## src/rtl/loopback_ctrl.sv

```systemverilog
// Loopback test sequencer: resets the checker, waits for a stable latency,
// runs a bounded-length bit test and reports pass/fail and the error count.
module loopback_ctrl #(
    parameter int unsigned n_addr        = 8,
    parameter int unsigned RESET_CYCLES  = 16,
    parameter int unsigned LOCK_CYCLES   = 32,
    parameter int unsigned ALIGN_TIMEOUT = 4096
) (
    input  logic              clk,
    input  logic              rst,
    input  logic              start,
    input  logic              abort,
    input  logic [63:0]       test_len,
    input  logic [63:0]       max_err,
    input  logic [63:0]       correct_bits,
    input  logic [63:0]       total_bits,
    input  logic [n_addr-1:0] latency,
    output logic [1:0]        mode,
    output logic              busy,
    output logic              done,
    output logic              pass,
    output logic              timeout,
    output logic [63:0]       err_bits,
    output logic [n_addr-1:0] lock_latency
);

    localparam int unsigned CNT_MAX_V = (ALIGN_TIMEOUT > RESET_CYCLES) ? ALIGN_TIMEOUT : RESET_CYCLES;
    localparam int unsigned CNT_W     = $clog2(CNT_MAX_V + 1);
    localparam int unsigned STAB_W    = $clog2(LOCK_CYCLES + 1);

    localparam logic [1:0] MODE_RESET = 2'b00;
    localparam logic [1:0] MODE_ALIGN = 2'b01;
    localparam logic [1:0] MODE_TEST  = 2'b10;

    typedef enum logic [2:0] {
        S_IDLE,
        S_RST,
        S_ALIGN,
        S_TEST,
        S_FINISH
    } state_t;

    state_t              state_q, state_d;
    logic [CNT_W-1:0]    cnt_q, cnt_d;
    logic [STAB_W-1:0]   stab_q, stab_d;
    logic [n_addr-1:0]   prev_lat_q;
    logic [63:0]         test_len_q, test_len_d;
    logic [63:0]         max_err_q, max_err_d;
    logic                pass_d, timeout_d, busy_d, done_d;
    logic [63:0]         err_bits_d;
    logic [n_addr-1:0]   lock_latency_d;
    logic [1:0]          mode_d;
    logic [63:0]         diff_c;

    assign diff_c = total_bits - correct_bits;

    // Next-state and next-output logic.
    always_comb begin
        state_d        = state_q;
        cnt_d          = cnt_q;
        stab_d         = stab_q;
        test_len_d     = test_len_q;
        max_err_d      = max_err_q;
        pass_d         = pass;
        timeout_d      = timeout;
        err_bits_d     = err_bits;
        lock_latency_d = lock_latency;

        case (state_q)
            S_IDLE: begin
                if (start && !abort) begin
                    test_len_d = test_len;
                    max_err_d  = max_err;
                    pass_d     = 1'b0;
                    timeout_d  = 1'b0;
                    err_bits_d = 64'd0;
                    cnt_d      = '0;
                    state_d    = S_RST;
                end
            end
            S_RST: begin
                if (abort) begin
                    pass_d  = 1'b0;
                    state_d = S_IDLE;
                end else if (cnt_q == CNT_W'(RESET_CYCLES - 1)) begin
                    cnt_d   = '0;
                    stab_d  = '0;
                    state_d = S_ALIGN;
                end else if (cnt_q != CNT_W'(CNT_MAX_V)) begin
                    cnt_d = cnt_q + CNT_W'(1);
                end
            end
            S_ALIGN: begin
                if (cnt_q != CNT_W'(CNT_MAX_V)) begin
                    cnt_d = cnt_q + CNT_W'(1);
                end
                if (latency != prev_lat_q) begin
                    stab_d = '0;
                end else if (stab_q != STAB_W'(LOCK_CYCLES)) begin
                    stab_d = stab_q + STAB_W'(1);
                end
                // Priority: abort, then lock, then timeout.
                if (abort) begin
                    pass_d  = 1'b0;
                    state_d = S_IDLE;
                end else if (stab_q == STAB_W'(LOCK_CYCLES - 1)) begin
                    lock_latency_d = latency;
                    state_d        = S_TEST;
                end else if (cnt_q == CNT_W'(ALIGN_TIMEOUT - 1)) begin
                    timeout_d = 1'b1;
                    pass_d    = 1'b0;
                    state_d   = S_FINISH;
                end
            end
            S_TEST: begin
                if (abort) begin
                    pass_d  = 1'b0;
                    state_d = S_IDLE;
                end else if (total_bits >= test_len_q) begin
                    err_bits_d = diff_c;
                    pass_d     = (diff_c <= max_err_q);
                    state_d    = S_FINISH;
                end
            end
            S_FINISH: begin
                state_d = S_IDLE;
            end
            default: begin
                state_d = S_IDLE;
            end
        endcase

        case (state_d)
            S_ALIGN: mode_d = MODE_ALIGN;
            S_TEST:  mode_d = MODE_TEST;
            default: mode_d = MODE_RESET;
        endcase
        busy_d = (state_d != S_IDLE);
        done_d = (state_d == S_FINISH);
    end

    // State, counters and registered outputs.
    always_ff @(posedge clk) begin
        if (rst) begin
            state_q      <= S_IDLE;
            cnt_q        <= '0;
            stab_q       <= '0;
            prev_lat_q   <= '0;
            test_len_q   <= 64'd0;
            max_err_q    <= 64'd0;
            mode         <= MODE_RESET;
            busy         <= 1'b0;
            done         <= 1'b0;
            pass         <= 1'b0;
            timeout      <= 1'b0;
            err_bits     <= 64'd0;
            lock_latency <= '0;
        end else begin
            state_q      <= state_d;
            cnt_q        <= cnt_d;
            stab_q       <= stab_d;
            prev_lat_q   <= latency;
            test_len_q   <= test_len_d;
            max_err_q    <= max_err_d;
            mode         <= mode_d;
            busy         <= busy_d;
            done         <= done_d;
            pass         <= pass_d;
            timeout      <= timeout_d;
            err_bits     <= err_bits_d;
            lock_latency <= lock_latency_d;
        end
    end

endmodule

```

## config.mk

```make
export PLATFORM = ihp-sg13g2
export DESIGN_NAME = loopback_ctrl
export DESIGN_NICKNAME = d
export VERILOG_FILES = /design/src/rtl/loopback_ctrl.sv
export SDC_FILE = /design/constraint.sdc
export NUM_CORES = 1
export LEC_CHECK = 0
export BUFFER_PORTS_ARGS = -buffer_cell sg13g2_buf_4
export CORE_MARGIN = 20
export CORE_UTILIZATION = 60
export DETAILED_ROUTE_END_ITERATION = 7
export GPL_TIMING_DRIVEN = 0
export PLACE_DENSITY = 0.91
export SETUP_SLACK_MARGIN = 0.3
export SLEW_MARGIN = 30
export SYNTH_ARGS = -nofsm -noshare
export SYNTH_HDL_FRONTEND = slang
export SYNTH_SLANG_ARGS = --single-unit
```

## constraint.sdc

```tcl
create_clock -name clk -period 6.4 [get_ports clk]
set_input_delay 0.96 -clock clk [delete_from_list [all_inputs] [get_ports clk]]
set_output_delay 0.96 -clock clk [all_outputs]
set_load 0.01 [all_outputs]
```

==> results of run 1 <==
## worst min-delay path, stage by stage, from the launching register on
cell and delay [ps]:
dfrbpq_1 170, nand2_1 40, a21oi_1 50
## worst max path at each step
stage,from,cells past startpoint,end,slack [ps]
global route,total_bits[9],19,pass,1770
finish,correct_bits[10],19,pass,1940
CTS,total_bits[9],19,pass,2030
floorplan,correct_bits[0],21,pass,2890
global placement,correct_bits[10],19,pass,1760
detailed placement,total_bits[9],19,pass,1730
## layout by cell type (no fill, tap or decap), types with 9 or more instances in the layout
master | Yosys | final
tiehi | 1 | 235
nor4_1 | 32 | 32
nand2b_1 | 115 | 115
buf_16 | 1 | 34
or3_1 | 16 | 16
a21o_1 | 27 | 27
or2_1 | 32 | 32
xor2_1 | 77 | 77
nor2_1 | 211 | 211
nand2_1 | 443 | 443
buf_8 | 12 | 21
nor2b_1 | 94 | 94
o21ai_1 | 163 | 163
xnor2_1 | 105 | 105
a221oi_1 | 43 | 43
and3_1 | 16 | 16
mux2_1 | 9 | 9
buf_2 | 52 | 52
nor3_1 | 110 | 110
and4_1 | 17 | 17
nand4_1 | 50 | 50
buf_1 | 188 | 270
a21oi_1 | 327 | 327
nor4_2 | 11 | 11
dfrbpq_1 | 235 | 235
nand3b_1 | 16 | 16
inv_1 | 107 | 107
buf_4 | 17 | 271
a22oi_1 | 23 | 23
nand3_1 | 53 | 53
and2_1 | 46 | 46
## logic make-up (layout without fill, tap and decap cells)
group,Yosys count,count (layout),synth area share (%)
buffers and inverters,378,756,8.75
flip-flops,235,235,33.6
multiplexers,9,9,0.476
other,1,235,0.0212
AND/OR/NAND/NOR,1292,1292,32.7
XOR/XNOR,182,182,7.70
AO/OA/AOI/OAI,589,589,16.8
## area by class of cell
class                           instances  area [µm²]
Multi-Input combinational cell       2072       19800
Fill cell                            2556       13900
Sequential cell                       235       11500
Timing Repair Buffer                  336        4280
Buffer                                270        2410
Clock buffer                           42        1710
Tie cell                              235        1710
Inverter                              108         590
## per-stage QoR
step | util, % | setup slack (ps) | power [W] | hold WS [ps] | instance area (µm²)
3_5_place_dp | 72.0 | 1730 | 0.00282 | 290 | 40200
4_1_cts | 75.0 | 2030 | 0.00413 | 297 | 42000
5_1_grt | 75.1 | 1770 | 0.00427 | 317 | 42000
3_3_place_gp | 71.0 | 1760 | 0.00278 | 287 | 39700
6_report | 75.1 | 1940 | 0.00416 | 299 | 42000
2_1_floorplan | - | 2890 | 0.00258 | 275 | 36000
## routing by layer
metal / vias up / track usage, %
Metal1: 10123 / -
Metal2: 9392 / 38.1
Metal3: 1295 / 24.7
Metal4: 32 / 2.08
Metal5: - / 0
## state kept, by name, summed over array words and instances, names as in the netlist
| name | flops |
|---|---|
| state_q | 2 |
| timeout | 1 |
| pass | 1 |
| test_len_q | 64 |
| busy | 1 |
| cnt_q | 13 |
| done | 1 |
| lock_latency | 8 |
| err_bits | 64 |
| mode | 2 |
| stab_q | 6 |
| max_err_q | 64 |
| prev_lat_q | 8 |
## report_power, final
group	internal [W]	switching, W
combinational	0.000313	0.000468
sequential	0.00204	0.0000184
clock	0.000851	0.000467
==> impl_metrics.json, run 1 <==
{
  "drt-total-wl_um": 96300,
  "grt_start_max_net_pins": 11,
  "metal4_length_um": 9950,
  "path_cells": "buf_4 -> xor2_1 -> nor4_2 -> nand4_1 -> nor4_2 -> o21ai_1 -> buf_4 -> and3_2 -> buf_8 -> o21ai_1 -> xnor2_1 -> xor2_1 -> nand3_1 -> or4_1 -> nor4_1 -> nand4_1 -> nor4_2 -> a21oi_1 -> o21ai_1",
  "rsz0062_at_grt": "false",
  "rows": 62,
  "chipHeight_um": 279,
  "power_density_nw_per_um2": 99.0,
  "insertion_delay_ps": 300,
  "ys_ff_latch": 235,
  "worst_pin_slew_ps": 552,
  "portBuffers": 254,
  "die-area_um2": 77900,
  "wl_metal2_um": 44400,
  "wl_metal3_um": 41700,
  "avgViaCountPerCell": 6.32,
  "clk_pin_slew_ps": 30,
  "crit_required_ps": 6570,
  "drc_errors": 0,
  "p_leak_nw": 1140,
  "finalHoldViolations": 0,
  "irDropWorstVdd_mv": 2.95,
  "cts_tree": "done",
  "antenna_found_initial": 0,
  "track_usage_pct": 15.8,
  "cp.arrival_ps": 4630,
  "drv_fanout": 0,
  "yosysMostFrequentCell": "nand2_1",
  "slew_viol_final": 0,
  "cp_top_family": "simple AND/OR/NAND/NOR gates",
  "yosys_warnings": 1,
  "clkSinkCount": 235,
  "postCtsSetupBuffers": 0,
  "cts_inserted_buffers": 39,
  "die_w_um": 279,
  "taps": 0,
  "hpwl_um": 80800,
  "yosys.area.top_type": "dfrbpq_1",
  "layoutNonFillerInstCount": 3298,
  "wl_per_cell_um": 29.2,
  "routabilityCongestion": 0.584,
  "grt_pass1_vias": 19854,
  "start_util_pct": 61.3,
  "overflow": 0,
  "reg2reg_depth": 21,
  "cts_max_path_buffers": 3,
  "hold_path_end": "test_len_q[40]",
  "antennaDiodeCount": 0,
  "yosysSeqAreaShare_pct": 33.6,
  "fin_tns_setup_ps": 0,
  "cp_slowest_cell": "nand4_1",
  "firstDrtPassIters": 5,
  "cts-root-buf": "buf_8",
  "hold_buffers": 0,
  "reg2reg_to": "err_bits[37]",
  "synth_ff_type": "dfrbpq_1",
  "core-area_um2": 55900,
  "hold_path_depth": 2,
  "rrSetupSlack_ps": 2980,
  "fmax_ghz": 0.224,
  "status": "completed",
  "drt-initial-drc-count": 1683,
  "path_class": "input port to flip-flop",
  "placed_cells": 3252,
  "synthDominantCellAreaShare_pct": 33.6,
  "slew_headroom_pct": 78.0,
  "h-tree-depth": 3,
  "grt_pass1_wl_um": 142000,
  "r2r-start": "test_len_q[18]",
  "crit_buf_inv": 3,
  "hp-start": "test_len_q[40]",
  "ios": 346,
  "maxCapViolations": 0,
  "routed.top_layer": "Metal5",
  "areaGrowthSynthToFinish_pct": 22.4,
  "syn-instance-count": 2686,
  "end_kind": "flip-flop",
  "synth.distinct_cells": 41,
  "setup_viol": 0,
  "fin_nets": 3565,
  "netlist_top_cells_count": "nand2_1 (443), a21oi_1 (327), dfrbpq_1 (235)",
  "start_kind": "input port",
  "drive_gt1_share_pct": 12.7,
  "min_period_ps": 4460,
  "syn_area_um2": 34300,
  "post_cts_resized": 0,
  "ant_nets": 0,
  "cp_max_fo": 6,
  "finalClockSkew_ps": 13.2,
  "min_period_over_period_pct": 69.7,
  "vias": 20842,
  "cpPeakStageDelay_ps": 590,
  "min_path_type": "flip-flop to flip-flop",
  "syn_avg_cell_area_um2": 12.8,
  "ys_top_cells_by_area": "dfrbpq_1 (34%), nand2_1 (9.4%), a21oi_1 (8.7%)"
}
No activity file was read; power rests on OpenSTA's default activity.
==> run 2, diff against run 1 <==
Settings changed: ABC_AREA from default to 1, CORE_UTILIZATION 60 to 52, PLACE_DENSITY 0.91 to 0.85.
Clock period 6.4 ns to 3.6 ns, I/O delays scaled along.
==> impl_metrics.json, run 2 <==
{
  "cts_max_path_buffers": 3,
  "firstDrtPassIters": 5,
  "drc_errors": 0,
  "taps": 0,
  "metal4_length_um": 5750,
  "pre_cts_ws_ps": -436,
  "finalHoldViolations": 0,
  "multi_input_area_um2": 15000,
  "drv_fanout": 0,
  "layout_common_cells": "inv_1 (456), buf_4 (335), nor2_1 (314)",
  "yosysSeqAreaShare_pct": 39.1,
  "irDropWorstVdd_mv": 6.04,
  "die-area_um2": 77300,
  "drive_gt1_share_pct": 18.7,
  "ant_nets": 0,
  "routabilityCongestion": 0.569,
  "cp_max_fo": 3,
  "end_kind": "flip-flop",
  "rows": 62,
  "wl_metal2_um": 40900,
  "wl_per_cell_um": 25.3,
  "grt_pass1_wl_um": 121000,
  "min_path_type": "flip-flop to flip-flop",
  "hpwl_um": 66400,
  "start_kind": "input port",
  "cp_slowest_cell": "o21ai_1",
  "track_usage_pct": 13.4,
  "synth_ff_type": "dfrbpq_1",
  "h-tree-depth": 3,
  "hold_buffers": 0,
  "syn_area_um2": 29500,
  "worst_pin_slew_ps": 437,
  "cp.arrival_ps": 3850,
  "cts-root-buf": "buf_8",
  "fillCellCount": 2632,
  "worst_path_most_repeated_cell": "nand2_2",
  "synthDominantCellAreaShare_pct": 39.1,
  "setup_viol": 2,
  "drt-initial-drc-count": 1137,
  "p_leak_nw": 1260,
  "power_density_nw_per_um2": 181,
  "cts_tree": "done",
  "synth.distinct_cells": 38,
  "fin_hold_ws_ps": 286,
  "final_common_cell": "inv_1",
  "ys_top_cells_by_area": "dfrbpq_1 (39%), a21oi_1 (9.7%), inv_1 (8.4%)",
  "status": "complete, but fails checks",
  "violations": "negative setup slack",
  "final-seq-area_um2": 11500,
  "top_regs": "err_bits x64, max_err_q x64, test_len_q x64",
  "chipHeight_um": 278,
  "areaGrowthSynthToFinish_pct": 36.0,
  "portBuffers": 334,
  "ys_ff_latch": 235,
  "grt_start_max_net_pins": 9,
  "drt-total-wl_um": 81800,
  "antennaDiodeCount": 0,
  "insertion_delay_ps": 300,
  "maxCapViolations": 0,
  "slew_viol_final": 0,
  "rsz0062_at_grt": "true",
  "yosys_warnings": 1,
  "fmax_ghz": 0.272,
  "cts_inserted_buffers": 39,
  "syn-instance-count": 2421,
  "grt_pass1_vias": 17591,
  "netlist_top_cells_count": "inv_1 (457), nand2_1 (318), nor2_1 (318)",
  "crit_required_ps": 3770,
  "min_period_over_period_pct": 102,
  "overflow": 0,
  "syn_avg_cell_area_um2": 12.2,
  "wl_metal3_um": 35000,
  "core-area_um2": 55700,
  "ios": 346,
  "antenna_found_initial": 0,
  "vias": 18228,
  "yosysMostFrequentCell": "inv_1",
  "clkSinkCount": 235,
  "die_w_um": 278,
  "finalClockSkew_ps": 14.5,
  "clk_pin_slew_ps": 30,
  "min_period_ps": 3680,
  "fin_nets": 3495,
  "timing.final.ws_setup_ps": -78.6,
  "path_class": "input port to flip-flop",
  "start_util_pct": 52.9,
  "yosys.area.top_type": "dfrbpq_1",
  "cpPeakStageDelay_ps": 140,
  "slew_headroom_pct": 82.6,
  "avgViaCountPerCell": 5.65
}
[run 2: logic make-up after synthesis]
family | after synthesis | share of synthesized area (%)
AO/OA/AOI/OAI | 585 | 18.8
XOR/XNOR | 70 | 3.45
buffers and inverters | 547 | 11.1
flip-flops | 235 | 39.1
other | 1 | 0.0246
AND/OR/NAND/NOR | 983 | 27.6
[run 2: layout make-up]
type,instances,share of cell area [%]
multi-input cells,1638,37.3
flip-flops and latches,235,28.7
repair buffers,531,16.6
inverters,462,6.36
clock buffers,42,4.26
tie cells,235,4.25
plain buffers,85,2.53
[run 2: repair_timing]
action	CTS	global route
setup buffers	109	21
endpoints found under the setup margin	46	70
pin swaps	22	27
gates resized for setup	37	110
[run 2: routing by layer]
metal,share of wire (%),vias up,global-route usage (%)
Metal5,0.12,-,0
Metal3,43,758,20.7
Metal2,50,8176,33.1
Metal4,7.0,10,1.05
Metal1,-,9284,-
[run 2: power breakdown]
group	switching (W)	total, W	internal, W
combinational	0.000736	0.00125	0.000512
clock	0.000822	0.00234	0.00151
sequential	0.0000292	0.00369	0.00366
[run 2: through the flow]
step	instance area, µm²	total power [W]	util [%]	setup TNS, ps	std cells
after floorplan	31200	0.00442	-	0	2655
after global placement	36000	0.00476	64.7	-263	2989
after detailed placement	36500	0.00483	65.5	-14520	3056
after CTS	39200	0.00721	70.4	0	3207
after global routing	40100	0.00751	72.0	-1520	3228
final	40100	0.00727	72.0	-157	3228
[run 2: worst max-delay path: cells and delay by family]
family                 cells  cell delay (ps)
buffers and inverters     15             1020
AO/OA/AOI/OAI              3              280
XOR/XNOR                   1              130
AND/OR/NAND/NOR           30             1860
[run 2: path summary, 6_finish.rpt]
kind | startpoint | endpoint | slack, ps | cells after the start
min reg2reg | lock_latency[6] | lock_latency[6] | 290 | 2
min | lock_latency[6] | lock_latency[6] | 290 | 2
max reg2reg | test_len_q[1] | busy | 210 | 30
max | total_bits[0] | err_bits[56] | -80 | 49
==> run 3, diff against run 2 <==
Clock period 3.6 ns to 3.3 ns, I/O delays scaled along.
==> impl_metrics.json, run 3 (same netlist as run 2, synthesis figures left out) <==
{
  "areaGrowthSynthToFinish_pct": 41.3,
  "rows": 62,
  "wl_metal3_um": 35700,
  "swShare_pct": 22.1,
  "antenna_found_initial": 0,
  "start_kind": "input port",
  "track_usage_pct": 13.9,
  "cts_inserted_buffers": 39,
  "wl_metal2_um": 43500,
  "cts_max_path_buffers": 3,
  "overflow": 0,
  "power_density_nw_per_um2": 193,
  "p_comb_share_pct": 18.0,
  "crit_required_ps": 3470,
  "reg2reg_to": "pass",
  "worst_pin_slew_ps": 445,
  "hold_path_depth": 2,
  "die-area_um2": 77300,
  "status": "complete, but fails checks",
  "pwr-share-clk_pct": 31.8,
  "avgViaCountPerCell": 5.64,
  "drc_errors": 0,
  "grt_start_max_net_pins": 9,
  "cts_tree": "done",
  "hold_path_end": "lock_latency[3]",
  "maxCapViolations": 0,
  "cts-root-buf": "buf_8",
  "path_class": "input port to flip-flop",
  "h-tree-depth": 3,
  "setup_viol": 64,
  "drt-total-wl_um": 85000,
  "fin_nets": 3560,
  "fillCellCount": 2479,
  "cp.arrival_ps": 3800,
  "ant_nets": 0,
  "wl_per_cell_um": 25.8,
  "cpPeakStageDelay_ps": 280,
  "antennaDiodeCount": 0,
  "finalHoldViolations": 0,
  "end_kind": "flip-flop",
  "r2r-start": "test_len_q[1]",
  "min_path_type": "flip-flop to flip-flop",
  "rrSetupSlack_ps": -60,
  "core-area_um2": 55700,
  "fin_tns_setup_ps": -2750,
  "placed_cells": 3056,
  "grt_pass1_vias": 17912,
  "timing.final.ws_setup_ps": -330,
  "min_period_over_period_pct": 110,
  "start_util_pct": 52.9,
  "p_switching_w": 0.00177,
  "cp_slowest_cell": "or4_2",
  "grt_pass1_wl_um": 125000,
  "pwr-share-seq_pct": 50.1,
  "worst_path_most_repeated_cell": "buf_1",
  "chipHeight_um": 278,
  "hpwl_um": 65600,
  "vias": 18585,
  "rsz0062_at_grt": "true",
  "top_regs": "err_bits x64, max_err_q x64, test_len_q x64",
  "layoutNonFillerInstCount": 3293,
  "drt-initial-drc-count": 1157,
  "insertion_delay_ps": 300,
  "slew_headroom_pct": 82.2,
  "final_common_cell": "inv_1",
  "ios": 346,
  "hp-start": "lock_latency[3]",
  "p_leak_nw": 1210,
  "drive_gt1_share_pct": 22.0,
  "drv_fanout": 0,
  "taps": 0,
  "hold_buffers": 0,
  "layout_common_cells": "inv_1 (454), buf_4 (332), nor2_1 (310)",
  "routabilityCongestion": 0.578,
  "firstDrtPassIters": 4,
  "violations": "negative setup slack",
  "intPower_w": 0.00625,
  "reg2reg_depth": 26,
  "fmax_ghz": 0.275,
  "min_period_ps": 3630,
  "portBuffers": 334,
  "slew_viol_final": 0,
  "clk_pin_slew_ps": 30,
  "final-seq-area_um2": 11500,
  "finalClockSkew_ps": 15.2,
  "clkSinkCount": 235,
  "multi_input_area_um2": 15400,
  "die_w_um": 278,
  "post-route-util_pct": 74.8,
  "metal4_length_um": 5740,
  "irDropWorstVdd_mv": 5.36,
  "cp_max_fo": 3
}
## run 3: changes by cell type in the layout (fill, tap and decap cells not counted), sizes merged
cell  before  now
buf      658  723
## run 3: worst max-delay path by stage
stage	startpoint	end	slack, ps	cells past startpoint
2_1_floorplan	total_bits[0]	pass	130	47
3_3_place_gp	total_bits[1]	pass	-500	48
3_5_place_dp	total_bits[1]	err_bits[42]	-700	25
4_1_cts	total_bits[0]	pass	-100	48
5_1_grt	total_bits[1]	pass	-550	48
6_report	correct_bits[0]	pass	-330	40
## run 3: layer usage
layer	up-vias	GRT usage [%]	share of wire [%]
Metal5	-	0	0.033
Metal4	3	1.12	6.7
Metal3	810	21.1	42
Metal2	8365	34.8	51
Metal1	9407	-	-
## run 3: stage by stage
step | cell area [µm²] | total power [W] | worst slack, ps | hold WS [ps]
3_3_place_gp | 36000 | 0.00520 | -505 | 281
6_report | 41600 | 0.00803 | -330 | 288
2_1_floorplan | 31200 | 0.00482 | 129 | 266
3_5_place_dp | 36500 | 0.00526 | -703 | 283
4_1_cts | 41000 | 0.00794 | -99.7 | 290
5_1_grt | 41600 | 0.00828 | -548 | 303
## run 3: critical path, delay by kind of cell
kind | cells | cell delay, ps
compound gates | 7 | 700
xor+xnor | 1 | 170
simple gates | 11 | 1000
buf+inv | 21 | 1410
## run 3: power groups by stage
stage               combinational [W]  clock [W]  sequential [W]
finish                        0.00145    0.00256         0.00402
global route                  0.00159    0.00266         0.00403
CTS                           0.00137    0.00255         0.00402
detailed placement            0.00121          0         0.00405
global placement              0.00115          0         0.00405
floorplan                    0.000779          0         0.00404
## run 3: cell type report
class / instances / share of cell area (%)
multi-input cells: 1638 / 37.1
flip-flops and latches: 235 / 27.7
repair buffers: 596 / 18.4
inverters: 462 / 6.14
clock buffers: 42 / 4.11
tie cells: 235 / 4.10
plain buffers: 85 / 2.57
## run 3: timing repair
item,4_1_cts,5_1_grt
endpoints found under the setup margin,63,71
setup buffers,170,25
pin swaps,88,42
resized for setup,232,63
